===== config.mk =====
export PLATFORM = ihp-sg13g2
export DESIGN_NAME = regfile_wb_arbiter
export DESIGN_NICKNAME = d
export VERILOG_FILES = /design/src/rtl/regfile_wb_arbiter.sv
export SDC_FILE = /design/constraint.sdc
export NUM_CORES = 1
export LEC_CHECK = 0
export ABC_AREA = 1
export BUFFER_PORTS_ARGS = -buffer_cell sg13g2_buf_2
export CELL_PAD_IN_SITES_DETAIL_PLACEMENT = 1
export CELL_PAD_IN_SITES_GLOBAL_PLACEMENT = 2
export CORE_MARGIN = 20
export CORE_UTILIZATION = 41
export CTS_CLUSTER_SIZE = 8
export DETAILED_ROUTE_END_ITERATION = 10
export GPL_TIMING_DRIVEN = 1
export PLACE_DENSITY_LB_ADDON = 0.1
export SLEW_MARGIN = 15
export SYNTH_ARGS = -nofsm -noshare
export SYNTH_HDL_FRONTEND = slang
export SYNTH_SLANG_ARGS = --single-unit

===== constraint.sdc =====
create_clock -name CLK -period 2.35 [get_ports CLK]
set_input_delay 0.47 -clock CLK [delete_from_list [all_inputs] [get_ports CLK]]
set_output_delay 0.47 -clock CLK [all_outputs]
set_load 0.05 [all_outputs]

===== src/rtl/regfile_wb_arbiter.sv =====
// Round-robin write-back arbiter: two per-requester FIFOs (ALU, LSU) drained into
// the register file's single write port. Optional macro WB_X0_FILTER_EN suppresses x0 writes/hazards.
module regfile_wb_arbiter #(
    parameter int DEPTH  = 2,
    parameter int DATA_W = 32,
    parameter int ADDR_W = 5
) (
    input  logic              CLK,
    input  logic              RST,
    input  logic              AluValid,
    output logic              AluReady,
    input  logic [ADDR_W-1:0] AluAddr,
    input  logic [DATA_W-1:0] AluData,
    input  logic              LsuValid,
    output logic              LsuReady,
    input  logic [ADDR_W-1:0] LsuAddr,
    input  logic [DATA_W-1:0] LsuData,
    output logic [ADDR_W-1:0] WriteAddress,
    output logic [DATA_W-1:0] WriteData,
    output logic              ReadWriteEn,
    input  logic [ADDR_W-1:0] ReadAddress1,
    input  logic [ADDR_W-1:0] ReadAddress2,
    output logic              Hazard1,
    output logic              Hazard2,
    output logic              Idle
);

`ifdef WB_X0_FILTER_EN
    localparam logic X0_FILTER = 1'b1;
`else
    localparam logic X0_FILTER = 1'b0;
`endif
    localparam int PTR_W = $clog2(DEPTH);
    localparam int CNT_W = $clog2(DEPTH + 1);
    localparam logic [CNT_W-1:0] FULL_CNT = CNT_W'(DEPTH);

    typedef enum logic {REQ_ALU = 1'b0, REQ_LSU = 1'b1} req_e;

    logic [ADDR_W-1:0] addrMem  [2][DEPTH];
    logic [DATA_W-1:0] dataMem  [2][DEPTH];
    logic [DEPTH-1:0]  occupied [2];
    logic [PTR_W-1:0]  wrPtr    [2];
    logic [PTR_W-1:0]  rdPtr    [2];
    logic [CNT_W-1:0]  count    [2];
    logic [ADDR_W-1:0] inAddr   [2];
    logic [DATA_W-1:0] inData   [2];
    logic [1:0]        inValid, full, nonEmpty, push, grant;
    logic              sel;
    req_e              lastGrant, grantReq;
    logic [ADDR_W-1:0] headAddr;
    logic [DATA_W-1:0] headData;
    logic              writeSuppressed;

    assign inValid   = {LsuValid, AluValid};
    assign inAddr[0] = AluAddr;
    assign inAddr[1] = LsuAddr;
    assign inData[0] = AluData;
    assign inData[1] = LsuData;

    always_comb begin
        for (int unsigned r = 0; r < 2; r++) begin
            full[r]     = (count[r] == FULL_CNT);
            nonEmpty[r] = (count[r] != '0);
            push[r]     = inValid[r] & ~full[r];
        end
    end

    assign AluReady = ~full[0];
    assign LsuReady = ~full[1];

    // A requester wins outright when alone, otherwise the one not granted last time.
    always_comb begin
        grant[0]        = nonEmpty[0] & (~nonEmpty[1] | (lastGrant == REQ_LSU));
        grant[1]        = nonEmpty[1] & (~nonEmpty[0] | (lastGrant == REQ_ALU));
        sel             = grant[1];
        grantReq        = grant[1] ? REQ_LSU : REQ_ALU;
        headAddr        = addrMem[sel][rdPtr[sel]];
        headData        = dataMem[sel][rdPtr[sel]];
        writeSuppressed = X0_FILTER && (headAddr == '0);
    end

    always_ff @(posedge CLK) begin
        for (int unsigned r = 0; r < 2; r++) begin
            if (push[r]) begin
                addrMem[r][wrPtr[r]] <= inAddr[r];
                dataMem[r][wrPtr[r]] <= inData[r];
            end
        end
    end

    always_ff @(posedge CLK) begin
        if (RST) begin
            for (int unsigned r = 0; r < 2; r++) begin
                wrPtr[r]    <= '0;
                rdPtr[r]    <= '0;
                count[r]    <= '0;
                occupied[r] <= '0;
            end
        end else begin
            for (int unsigned r = 0; r < 2; r++) begin
                if (push[r])
                    wrPtr[r] <= wrPtr[r] + PTR_W'(1);
                if (grant[r])
                    rdPtr[r] <= rdPtr[r] + PTR_W'(1);
                occupied[r] <= (occupied[r] | (push[r] ? (DEPTH'(1) << wrPtr[r]) : '0))
                             & ~(grant[r] ? (DEPTH'(1) << rdPtr[r]) : '0);
                count[r]    <= count[r] + CNT_W'(push[r]) - CNT_W'(grant[r]);
            end
        end
    end

    always_ff @(posedge CLK) begin
        if (RST) begin
            ReadWriteEn  <= 1'b0;
            WriteAddress <= '0;
            WriteData    <= '0;
            lastGrant    <= REQ_LSU;
        end else begin
            ReadWriteEn <= 1'b0;
            if (|grant) begin
                lastGrant <= grantReq;
                if (!writeSuppressed) begin
                    ReadWriteEn  <= 1'b1;
                    WriteAddress <= headAddr;
                    WriteData    <= headData;
                end
            end
        end
    end

    // Only occupied FIFO slots count; stale slot contents must never raise a hazard.
    always_comb begin
        Hazard1 = ReadWriteEn && (WriteAddress == ReadAddress1);
        Hazard2 = ReadWriteEn && (WriteAddress == ReadAddress2);
        for (int unsigned r = 0; r < 2; r++) begin
            for (int unsigned i = 0; i < DEPTH; i++) begin
                if (occupied[r][i] && (addrMem[r][i] == ReadAddress1))
                    Hazard1 = 1'b1;
                if (occupied[r][i] && (addrMem[r][i] == ReadAddress2))
                    Hazard2 = 1'b1;
            end
        end
        if (X0_FILTER && (ReadAddress1 == '0))
            Hazard1 = 1'b0;
        if (X0_FILTER && (ReadAddress2 == '0))
            Hazard2 = 1'b0;
    end

    assign Idle = ~nonEmpty[0] & ~nonEmpty[1] & ~ReadWriteEn;

endmodule


After elaboration in Yosys (flattened, before gate mapping)

Memories as Yosys holds them, arrays and structs flattened.
Cells that the tools add are included.

Register bits after elaboration: 39
Memory bits (writable): 160
Input port bits: 88
Word-level logic and storage cells: 139
Memories: 6

Memories:

| memory   | words | width | read ports | clocked after memory_dff | write ports | RTL line | RTL |
|---|---|---|---|---|---|---|---|
| dataMem  | 2     | 64    | 1          | 0                        | 2           | 40       | `logic [DATA_W-1:0] dataMem [2][DEPTH];` |
| addrMem  | 2     | 10    | 3          | 0                        | 2           | 39       | `logic [ADDR_W-1:0] addrMem [2][DEPTH];` |
| count    | 2     | 2     | 2          | 0                        | 2           | 44       | `logic [CNT_W-1:0] count [2];` |
| occupied | 2     | 2     | 2          | 0                        | 2           | 41       | `logic [DEPTH-1:0] occupied [2];` |
| rdPtr    | 2     | 1     | 3          | 0                        | 2           | 43       | `logic [PTR_W-1:0] rdPtr [2];` |
| wrPtr    | 2     | 1     | 2          | 0                        | 2           | 42       | `logic [PTR_W-1:0] wrPtr [2];` |

Add/sub/neg operators: 8
Magnitude comparators: 5
Equal/unequal tests: 12
Shift operators: 4
Mux-type cells: 54
Bitwise logic cells: 31
Reductions and logical operators: 15

Operator list:

| kind                | count |
|---|---|
| $mux 32             | 5 |
| $mux 64             | 2 |
| $demux 32 s1        | 2 |
| $eq 5x5->1          | 10 |
| $mux 1              | 28 |
| $mux 5              | 5 |
| $mux 10             | 2 |
| $mux 2              | 8 |
| $logic_and 1x1->1   | 12 |
| $demux 5 s1         | 2 |
| $or 1x1->1          | 10 |
| $shl 1x1->2 const A | 4 |
| $and 1x1->1         | 6 |
| $ge 2x2->1 const B  | 3 |
| $not 1->1           | 6 |
| $not 1->2           | 3 |
| $add 1x1->1 const B | 4 |
| $add 2x1->2         | 2 |
| $and 2x2->2         | 2 |
| $eq 2x2->1 const B  | 2 |
| $lt 2x1->1 const B  | 2 |
| $not 2->2           | 2 |
| $or 2x2->2          | 2 |
| $reduce_bool 2->1   | 2 |
| 2 further kinds     | 3 |

Longest topological paths before layout

Gate-level depths: netlist (run 1).
An unclocked memory read counts as a cell.

Word-level depth: 10
Mapped depth: 13
Mapped depth without buffers: 10

Least setup slack after synthesis (run 1)

Ideal clock, no wire load.

Path type: in2out
Start: input port ReadAddress2[0]
End: output port Hazard2
Arrival: 1.169 ns
Required time: 1.880 ns
Setup slack: 0.711 ns
Cell stages on the path: 8
Path through: buf_1 inv_1 o21ai_1 nor3_1 nand3_1 nand2_1 nor2b_1 nand2_1

Cells in the longest elaborated chain, start to end: 6

RTL lines:

| element                                     | RTL line | RTL |
|---|---|---|
| start: declaration                          | 22       | `input logic [ADDR_W-1:0] ReadAddress2,` |
| $eq 5x5->1, on equally long branches        | 134, 139 |  |
| $logic_and 1x1->1, on equally long branches | 134, 139 |  |
| $mux 1 (3 in a row)                         | 139      | `if (occupied[r][i] && (addrMem[r][i] == ReadAddress2))` |
| $mux 1 *                                    | 139      |  |
| end: declaration                            | 24       | `output logic Hazard2,` |

Every way passes the cells marked *; elsewhere a longest branch is shown, timed or not.

==> results.yml, run 1 <==
sta:
  fin_worst_skew_ns: 0.01098
  hold_violations: 0
  worstMarginPinSlew_ns: 0.4576
  min_period_ns: 1.779
  slew_violations: 0
  rsz0062_at_grt: "no"
  setup_tns_ns: 0
  fmax_mhz: 562.1
  finalSetupViolations: 0
  finalCritPeriodShare_pct: 75.71
  fanout_violations: 1
  relSlewSlack_pct: 81.75
worst_setup_path:
  cpPeakStageDelay_ns: 0.22
  crit_chain: "inv_1 -> a22oi_1 -> o21ai_1 -> nor3_1 -> a21oi_1 -> nand2_1 -> buf_2"
  crit_slowest_cell: "dfrbpq_1"
  crit_type: "flip-flop to output port"
  crit_arrival_ns: 1.31
  crit_path_max_fanout: 4
  end_kind: "output port"
  start_kind: "flip-flop"
  worstPathRequired_ns: 1.88
detailed_routing:
  drt_iter0_drc: 325
  vias: 8852
  wl_per_cell_um: 25.03
  ant_nets: 0
  routed_wl_mm: 43.51
  routed_via_density: 5.093
  drc: 0
  drtPass1Iterations: 5
floorplan:
  ioPinCount: 131
  die_x_um: 256.8
  fp.dieH_um: 256.8
  start_util_pct: 42.05
  num_rows: 56
  coreArea_um2: 45820
  tap_cells: 0
  die-area_um2: 65940
cells_and_area:
  postLayoutCellArea_um2: 23270
  area_growth_pct: 20.78
  design.final.nets: 1821
  n_fill_cell: 3282
  drive_above_1_share_pct: 14.73
  final_common_cell: "nand2_1"
  most-common-layout-cells: "nand2_1 (252), inv_1 (216), dfrbpq_1 (199), tiehi (199), a21oi_1 (156)"
  final_util_pct: 50.78
  antenna_cells: 0
synthesis:
  synthXorXnorAreaFrac_pct: 1.883
  avgSynthCellArea_um2: 14.56
  synth_cells: 1323
  synthSimpleGateAreaFrac_pct: 22.05
  syn_area_um2: 19270
  ys_ff_latch: 199
  ys_types: 29
  synth_comb_area_leader: "simple AND/OR/NAND/NOR gates"
  yosysSeqAreaShare_pct: 50.60
  synth_compound_area_share_pct: 13.86
  ys_warn_count: 1
  synthMuxAreaShare_pct: 0
run_status:
  outcome: "complete, but fails checks"
  violations: "fanout limit"
power:
  p_leak_nw: 1359
  p_int_w: 0.007877
  p_comb_share_pct: 15.2
  p_total_w: 0.01009
  power_frac_seq_pct: 53.9
  swShare_pct: 21.91
  p_sw_w: 0.002210
  cellPowerDensity_nw_per_um2: 433.5
  power.share.clock_pct: 30.9
  vdd_ir_drop_max_mv: 10.28
global_routing:
  grt_pass1_vias: 9987
  grt_max_degree: 17
  grt_first_pass_wirelength_mm: 67.28
  track_usage_pct: 8.846
  antenna_found_initial: 0
  overflow: 0
placed_design:
  place_area_um2: 21730
  gp_congestion: 0.5042
  port_buffers: 130
  dpl.hpwl_mm: 35.49
cts:
  clk_latency_ns: 0.38
  numCtsBuffers: 49
  clock_sinks: 199
  clkTransAtPathRegs_ns: 0.03
  cts_buffer_depth: 3
  htreeDepth: 5
  cts_resized: 0
  cts_tree: "built"
  ctsHoldBuffers: 0
  root_buffer: "buf_8"
  cts_setup_buffers: 0
run:
  cap_violations: 0
hold_path:
  timing.hold.worst.class: "primary input to flip-flop"
kinds of logic after synthesis:
group                     count (synthesis)
and+or+nand+nor                         502
buffers and inverters                   304
AOI/OAI and AO/OA                       292
DFF                                     199
xor gates and xnor gates                 25
other                                     1
cells in the mapped netlist:
cell type	count	area [um^2]
nand3b_1	6	76.20
a22oi_1	9	97.64
inv_4	3	32.66
a21oi_1	156	1415
xnor2_1	14	203.2
nor4_1	2	21.77
nor3_1	15	136.1
buf_1	33	239.5
nand2_1	252	1829
a221oi_1	1	14.52
nand4_1	4	43.55
nor2_1	60	435.5
and3_1	1	12.70
dfrbpq_1	199	9749
buf_16	4	181.4
nand3_1	78	707.6
tiehi	1	7.258
nor2b_2	58	736.6
inv_1	209	1138
nand2_2	5	54.43
buf_8	8	188.7
nand2b_1	1	9.072
nor2b_1	18	163.3
xor2_1	11	159.7
o21ai_1	126	1143
inv_2	2	14.52
nor2_2	2	21.77
buf_4	5	72.58
buf_2	40	362.9
routing by layer:
metal	vias up	wire length [um]	GRT usage, %
Metal1	4941	-	-
Metal2	3856	21860	19.95
Metal3	55	21320	15.81
Metal4	0	330	0
Metal5	-	0	0
critical path, delay by kind of cell (launching register included):
| family | cells | cell delay, ns |
|---|---|---|
| AO/OA/AOI/OAI | 3 | 0.27 |
| buffers and inverters | 2 | 0.26 |
| flip-flops | 1 | 0.22 |
| AND/OR/NAND/NOR | 2 | 0.18 |
state kept, by name, summed over array words and instances (netlist names):
| register | count |
|---|---|
| ReadWriteEn | 1 |
| WriteAddress | 5 |
| WriteData | 32 |
| addrMem | 20 |
| count | 4 |
| dataMem | 128 |
| lastGrant | 1 |
| occupied | 4 |
| rdPtr | 2 |
| wrPtr | 2 |
metrics by stage:
| stage | setup slack, ns | std cells | hold WS (ns) |
|---|---|---|---|
| 2_1_floorplan | 0.7109 | 1521 | 0.2679 |
| 3_3_place_gp | 0.5870 | 1682 | 0.2789 |
| 3_5_place_dp | 0.5744 | 1682 | 0.2822 |
| 4_1_cts | 0.5279 | 1738 | 0.2312 |
| 5_1_grt | 0.4112 | 1738 | 0.2343 |
| 6_report | 0.5708 | 1738 | 0.2686 |
power groups by stage:
stage               logic [W]  clock network [W]  registers [W]
floorplan            0.000989                  0        0.00555
global placement      0.00150                  0        0.00547
detailed placement    0.00154                  0        0.00548
CTS                   0.00155            0.00317        0.00544
global route          0.00173            0.00332        0.00548
finish                0.00153            0.00312        0.00544
final cells by class:
class	instances	area (um^2)	area share [%]
clock buffers	49	1504	6.463
multi-input cells	819	7281	31.29
inverters	214	1185	5.091
flip-flops and latches	199	9749	41.89
tie cells	199	1444	6.206
clock inverters	7	38.10	0.1637
repair buffers	251	2070	8.896
worst paths after layout:
check | cells past startpoint | to | start | slack (ns)
hold reg to reg | 2 | dataMem[0][29] | dataMem[0][29] | 0.29
hold / removal | 3 | dataMem[0][35] | AluData[3] | 0.27
setup / recovery | 7 | Hazard2 | addrMem[1][1] | 0.57
setup reg to reg | 12 | WriteData[31] | count[0][1] | 0.71
Power figures use the tool's default switching activity.
==> run 2, diff against run 1 <==
CORE_UTILIZATION = 38   (was 41)
clock period = 1.75 ns   (was 2.35 ns; I/O delays follow)
==> results.yml, run 2 (synthesis results as in run 1) <==
cts:
  clkTransAtPathRegs_ns: 0.03
  cts_tree: "built"
  cts_setup_buffers: 0
  clock_sinks: 199
  ctsHoldBuffers: 0
  htreeDepth: 5
  root_buffer: "buf_8"
  cts_buffer_depth: 3
  clk_latency_ns: 0.38
  numCtsBuffers: 49
worst_setup_path:
  worst_path_most_repeated_cell: "nand2_1"
  cp_top_family: "simple AND/OR/NAND/NOR gates"
  end_kind: "output port"
  crit_chain: "inv_1 -> a22oi_1 -> nand2_1 -> nor3_2 -> a21oi_1 -> nand2_1 -> buf_2"
  critPathBufInv: 2
  crit_type: "flip-flop to output port"
  cpPeakStageDelay_ns: 0.21
  crit_slowest_cell: "dfrbpq_1"
  crit_arrival_ns: 1.27
  crit_path_max_fanout: 4
  worstPathRequired_ns: 1.40
  start_kind: "flip-flop"
hold_path:
  timing.hold.worst.class: "primary input to flip-flop"
cells_and_area:
  drive_above_1_share_pct: 16.01
  postLayoutCellArea_um2: 23410
  design.final.nets: 1826
  final_common_cell: "nand2_1"
  n_fill_cell: 3536
  most-common-layout-cells: "nand2_1 (252), inv_1 (212), tiehi (199), dfrbpq_1 (198), a21oi_1 (156)"
  area_growth_pct: 21.53
  antenna_cells: 0
  largest_reg_flops: 128
floorplan:
  die_x_um: 265.2
  coreArea_um2: 49250
  ioPinCount: 131
  start_util_pct: 39.12
  die-area_um2: 70320
  num_rows: 58
  fp.dieH_um: 265.2
  tap_cells: 0
sta:
  setup_slack_ns: 0.1260
  hold_violations: 0
  fmax_mhz: 615.8
  rsz0062_at_grt: "no"
  hold_ws_ns: 0.1458
  fanout_violations: 1
  relSlewSlack_pct: 85.95
  slew_violations: 0
  min_period_ns: 1.624
  fin_worst_skew_ns: 0.006202
  setup_tns_ns: 0
  finalCritPeriodShare_pct: 92.80
  finalSetupViolations: 0
  worstMarginPinSlew_ns: 0.3522
detailed_routing:
  vias: 8917
  routed_via_density: 5.116
  drc: 0
  routed_wl_mm: 44.38
  wl_per_cell_um: 25.46
  drtPass1Iterations: 4
  drt_iter0_drc: 321
  ant_nets: 0
power:
  p_leak_nw: 1570
  p_total_w: 0.01355
  cellPowerDensity_nw_per_um2: 578.7
  vdd_ir_drop_max_mv: 24.21
run_status:
  outcome: "complete, but fails checks"
  violations: "fanout limit"
placed_design:
  dpl.hpwl_mm: 36.15
  place_area_um2: 21860
  port_buffers: 130
  place_ws_ns: 0.1284
  gp_congestion: 0.4968
global_routing:
  grt_pass1_vias: 10060
  grt_first_pass_wirelength_mm: 68.03
  antenna_found_initial: 0
  overflow: 0
  track_usage_pct: 8.387
  grt_max_degree: 17
run:
  cap_violations: 0
run 2: cell count changes in the layout (fill, tap and decap cells not counted):
| cell | delta |
|---|---|
| nor3_1 | -1 |
| dfrbpq_2 | +1 |
| inv_1 | -4 |
| buf_4 | +3 |
| buf_1 | -12 |
| nor3_2 | +1 |
| buf_2 | +11 |
| buf_8 | +3 |
| dfrbpq_1 | -1 |
| inv_2 | +4 |
run 2: report_power, final:
part	switching, W	internal [W]	total, W
clock	0.00143	0.00273	0.00416
sequential	0.000228	0.00708	0.00730
combinational	0.00129	0.000794	0.00209
total	0.00295	0.0106	0.0136
run 2: path summary, 6_finish.rpt:
check / start / end / slack (ns) / cells after the start
max reg2reg: count[0][1] / WriteData[19] / 0.28 / 12
min reg2reg: dataMem[0][0] / dataMem[0][0] / 0.29 / 2
min: LsuData[18] / dataMem[1][50] / 0.15 / 3
max: addrMem[0][3] / Hazard2 / 0.13 / 7
run 2: through the flow:
step	util (%)	cells
CTS	47.51	1743
global placement	44.38	1687
floorplan	-	1521
finish	47.54	1743
global route	47.54	1743
detailed placement	44.38	1687
run 2: worst min-delay path, cell delays in order:
cell,delay [ns]
buf_2,0.06
nand2_1,0.04
o21ai_1,0.04
run 2: layer usage:
| metal | vias to the layer above | GRT usage [%] | wire [um] |
|---|---|---|---|
| Metal4 | 0 | 0 | 234 |
| Metal2 | 3928 | 18.53 | 21970 |
| Metal5 | - | 0 | 0 |
| Metal1 | 4950 | - | - |
| Metal3 | 39 | 15.28 | 22180 |
run 2: cell type report:
class | instances | area, um^2 | area share (%)
Inverter | 214 | 1192 | 5.091
Clock buffer | 49 | 1504 | 6.424
Multi-Input combinational cell | 819 | 7288 | 31.13
Sequential cell | 199 | 9751 | 41.64
Clock inverter | 7 | 38.10 | 0.1627
Timing Repair Buffer | 256 | 2197 | 9.384
Tie cell | 199 | 1444 | 6.168
run 2: timing repair:
item | CTS | global route
endpoints found under the setup margin | 0 | 2
resized for setup | 0 | 6
endpoints found under the hold margin | 0 | 0
==> run 3, diff against run 2 <==
--- a/config.mk
+++ b/config.mk
@@ -12,4 +12,5 @@
 export CORE_MARGIN = 20
 export CORE_UTILIZATION = 38
+export CTS_CLUSTER_DIAMETER = 100
 export CTS_CLUSTER_SIZE = 8
 export DETAILED_ROUTE_END_ITERATION = 10
==> constraint.sdc (replaced) <==
create_clock -name CLK -period 1.75 [get_ports CLK]
set_input_delay 0.175 -clock CLK [delete_from_list [all_inputs] [get_ports CLK]]
set_output_delay 0.175 -clock CLK [all_outputs]
set_load 0.05 [all_outputs]
==> results.yml, run 3 (synthesis results as in run 1) <==
detailed_routing:
  vias: 9168
  ant_nets: 0
  drt_iter0_drc: 271
  drc: 0
  routed_wl_mm: 46.22
  wl_per_cell_um: 25.44
  routed_via_density: 5.046
  drtPass1Iterations: 4
cts:
  cts_setup_buffers: 0
  numCtsBuffers: 49
  htreeDepth: 5
  cts_tree: "built"
  clk_latency_ns: 0.37
  clock_sinks: 199
  cts_buffer_depth: 3
  root_buffer: "buf_8"
  clkTransAtPathRegs_ns: 0.03
worst_setup_path:
  start_kind: "flip-flop"
  cpPeakStageDelay_ns: 0.21
  crit_type: "flip-flop to flip-flop"
  crit_slowest_cell: "dfrbpq_1"
  worstPathRequired_ns: 2.01
  crit_chain: "inv_4 -> nand2_2 -> nand2_2 -> nand2_2 -> buf_1 -> buf_2 -> buf_1 -> buf_1 -> a21oi_1 -> nand2_1 -> nand2_1 -> nor2b_2 -> nor2b_2"
  rr_startpoint: "count[0][1]"
  end_kind: "flip-flop"
  r2r_end: "WriteData[15]"
  crit_arrival_ns: 1.81
  critPathBufInv: 5
  cp_top_family: "buffers and inverters"
  crit_path_max_fanout: 8
  rrSetupSlack_ns: 0.19
  reg2reg_depth: 13
placed_design:
  port_buffers: 130
  gp_congestion: 0.4935
  dpl.hpwl_mm: 37.07
floorplan:
  coreArea_um2: 49250
  die-area_um2: 70320
  start_util_pct: 39.12
  die_x_um: 265.2
  ioPinCount: 131
  fp.dieH_um: 265.2
  num_rows: 58
  tap_cells: 0
power:
  p_leak_nw: 1519
  vdd_ir_drop_max_mv: 20.88
  cellPowerDensity_nw_per_um2: 555.1
  p_total_w: 0.01368
global_routing:
  track_usage_pct: 8.782
  grt_max_degree: 17
  grt_pass1_vias: 10420
  antenna_found_initial: 0
  grt_first_pass_wirelength_mm: 71.17
  overflow: 0
run_status:
  violations: "fanout limit"
  outcome: "complete, but fails checks"
sta:
  hold_violations: 0
  slew_violations: 0
  fin_worst_skew_ns: 0.007106
  min_period_ns: 1.556
  fmax_mhz: 642.5
  finalSetupViolations: 0
  worstMarginPinSlew_ns: 0.4022
  finalCritPeriodShare_pct: 88.93
  fanout_violations: 1
  setup_tns_ns: 0
  relSlewSlack_pct: 83.96
  rsz0062_at_grt: "no"
cells_and_area:
  drive_above_1_share_pct: 14.91
  most-common-layout-cells: "nand2_1 (252), inv_1 (216), dfrbpq_1 (199), tiehi (199), a21oi_1 (156)"
  area_growth_pct: 27.89
  regArea_um2: 9749
  largest_reg_flops: 128
  multi_input_area_um2: 7281
  antenna_cells: 0
  n_fill_cell: 3454
  design.final.nets: 1900
  final_common_cell: "nand2_1"
hold_path:
  holdPathStages: 4
  timing.hold.worst.class: "primary input to flip-flop"
  holdCritStartpoint: "AluValid"
  hold_end: "count[0][0]"
run:
  cap_violations: 0
[run 3: cell count changes in the layout (fill, tap and decap cells not counted), sizes merged]
| cell | delta |
|---|---|
| dlygate4sd3 | +74 |
[run 3: routing by layer]
| layer | vias up | wire length [um] | track usage (%) |
|---|---|---|---|
| Metal2 | 4036 | 23300 | 19.71 |
| Metal5 | - | 0 | 0 |
| Metal4 | 0 | 292 | 0 |
| Metal3 | 26 | 22630 | 15.76 |
| Metal1 | 5106 | - | - |
[run 3: layout make-up]
cell class              instances  area share [%]
clock buffers                  49           6.104
clock inverters                 7          0.1546
inverters                     214           4.808
multi-input cells             819           29.55
flip-flops and latches        199           39.56
tie cells                     199           5.861
repair buffers                330           13.96
[run 3: through the flow]
stage | hold slack, ns | instances | utilization, % | setup slack (ns) | cell area (um^2)
3_3_place_gp | 0.2804 | 1687 | 44.44 | 0.2443 | 21890
3_5_place_dp | 0.2844 | 1687 | 44.44 | 0.1622 | 21890
4_1_cts | 0.04549 | 1817 | 50.03 | 0.1319 | 24640
5_1_grt | 0.05338 | 1817 | 50.03 | 0.03230 | 24640
6_report | 0.07577 | 1817 | 50.03 | 0.1937 | 24640
2_1_floorplan | 0.2394 | 1521 | - | 0.6080 | 20700
[run 3: worst reg2reg max path: stages (launching register included)]
cell and delay, ns:
dfrbpq_1 0.21, inv_4 0.04, nand2_2 0.05, nand2_2 0.08
nand2_2 0.09, buf_1 0.16, buf_2 0.16, buf_1 0.15
buf_1 0.18, a21oi_1 0.06, nand2_1 0.05, nand2_1 0.09
nor2b_2 0.07, nor2b_2 0.03
[run 3: power by group]
part / internal, W / switching (W) / total (W)
sequential: 0.00707 / 0.000221 / 0.00729
clock: 0.00273 / 0.00145 / 0.00418
combinational: 0.000883 / 0.00132 / 0.00220
[run 3: worst max path at each step]
stage,start,cells after the start,slack [ns],endpoint
2_1_floorplan,count[0][3],7,0.61,Idle
3_3_place_gp,count[0][1],12,0.24,WriteData[21]
3_5_place_dp,count[0][1],12,0.16,WriteData[21]
4_1_cts,count[0][1],12,0.13,WriteData[19]
5_1_grt,count[0][1],13,0.03,WriteData[12]
6_report,count[0][1],13,0.19,WriteData[15]
[run 3: timing repair]
item                                    CTS  global route
resized for setup                         0             1
endpoints found under the hold margin   144             0
hold buffers                             74             0
endpoints found under the setup margin    0             2
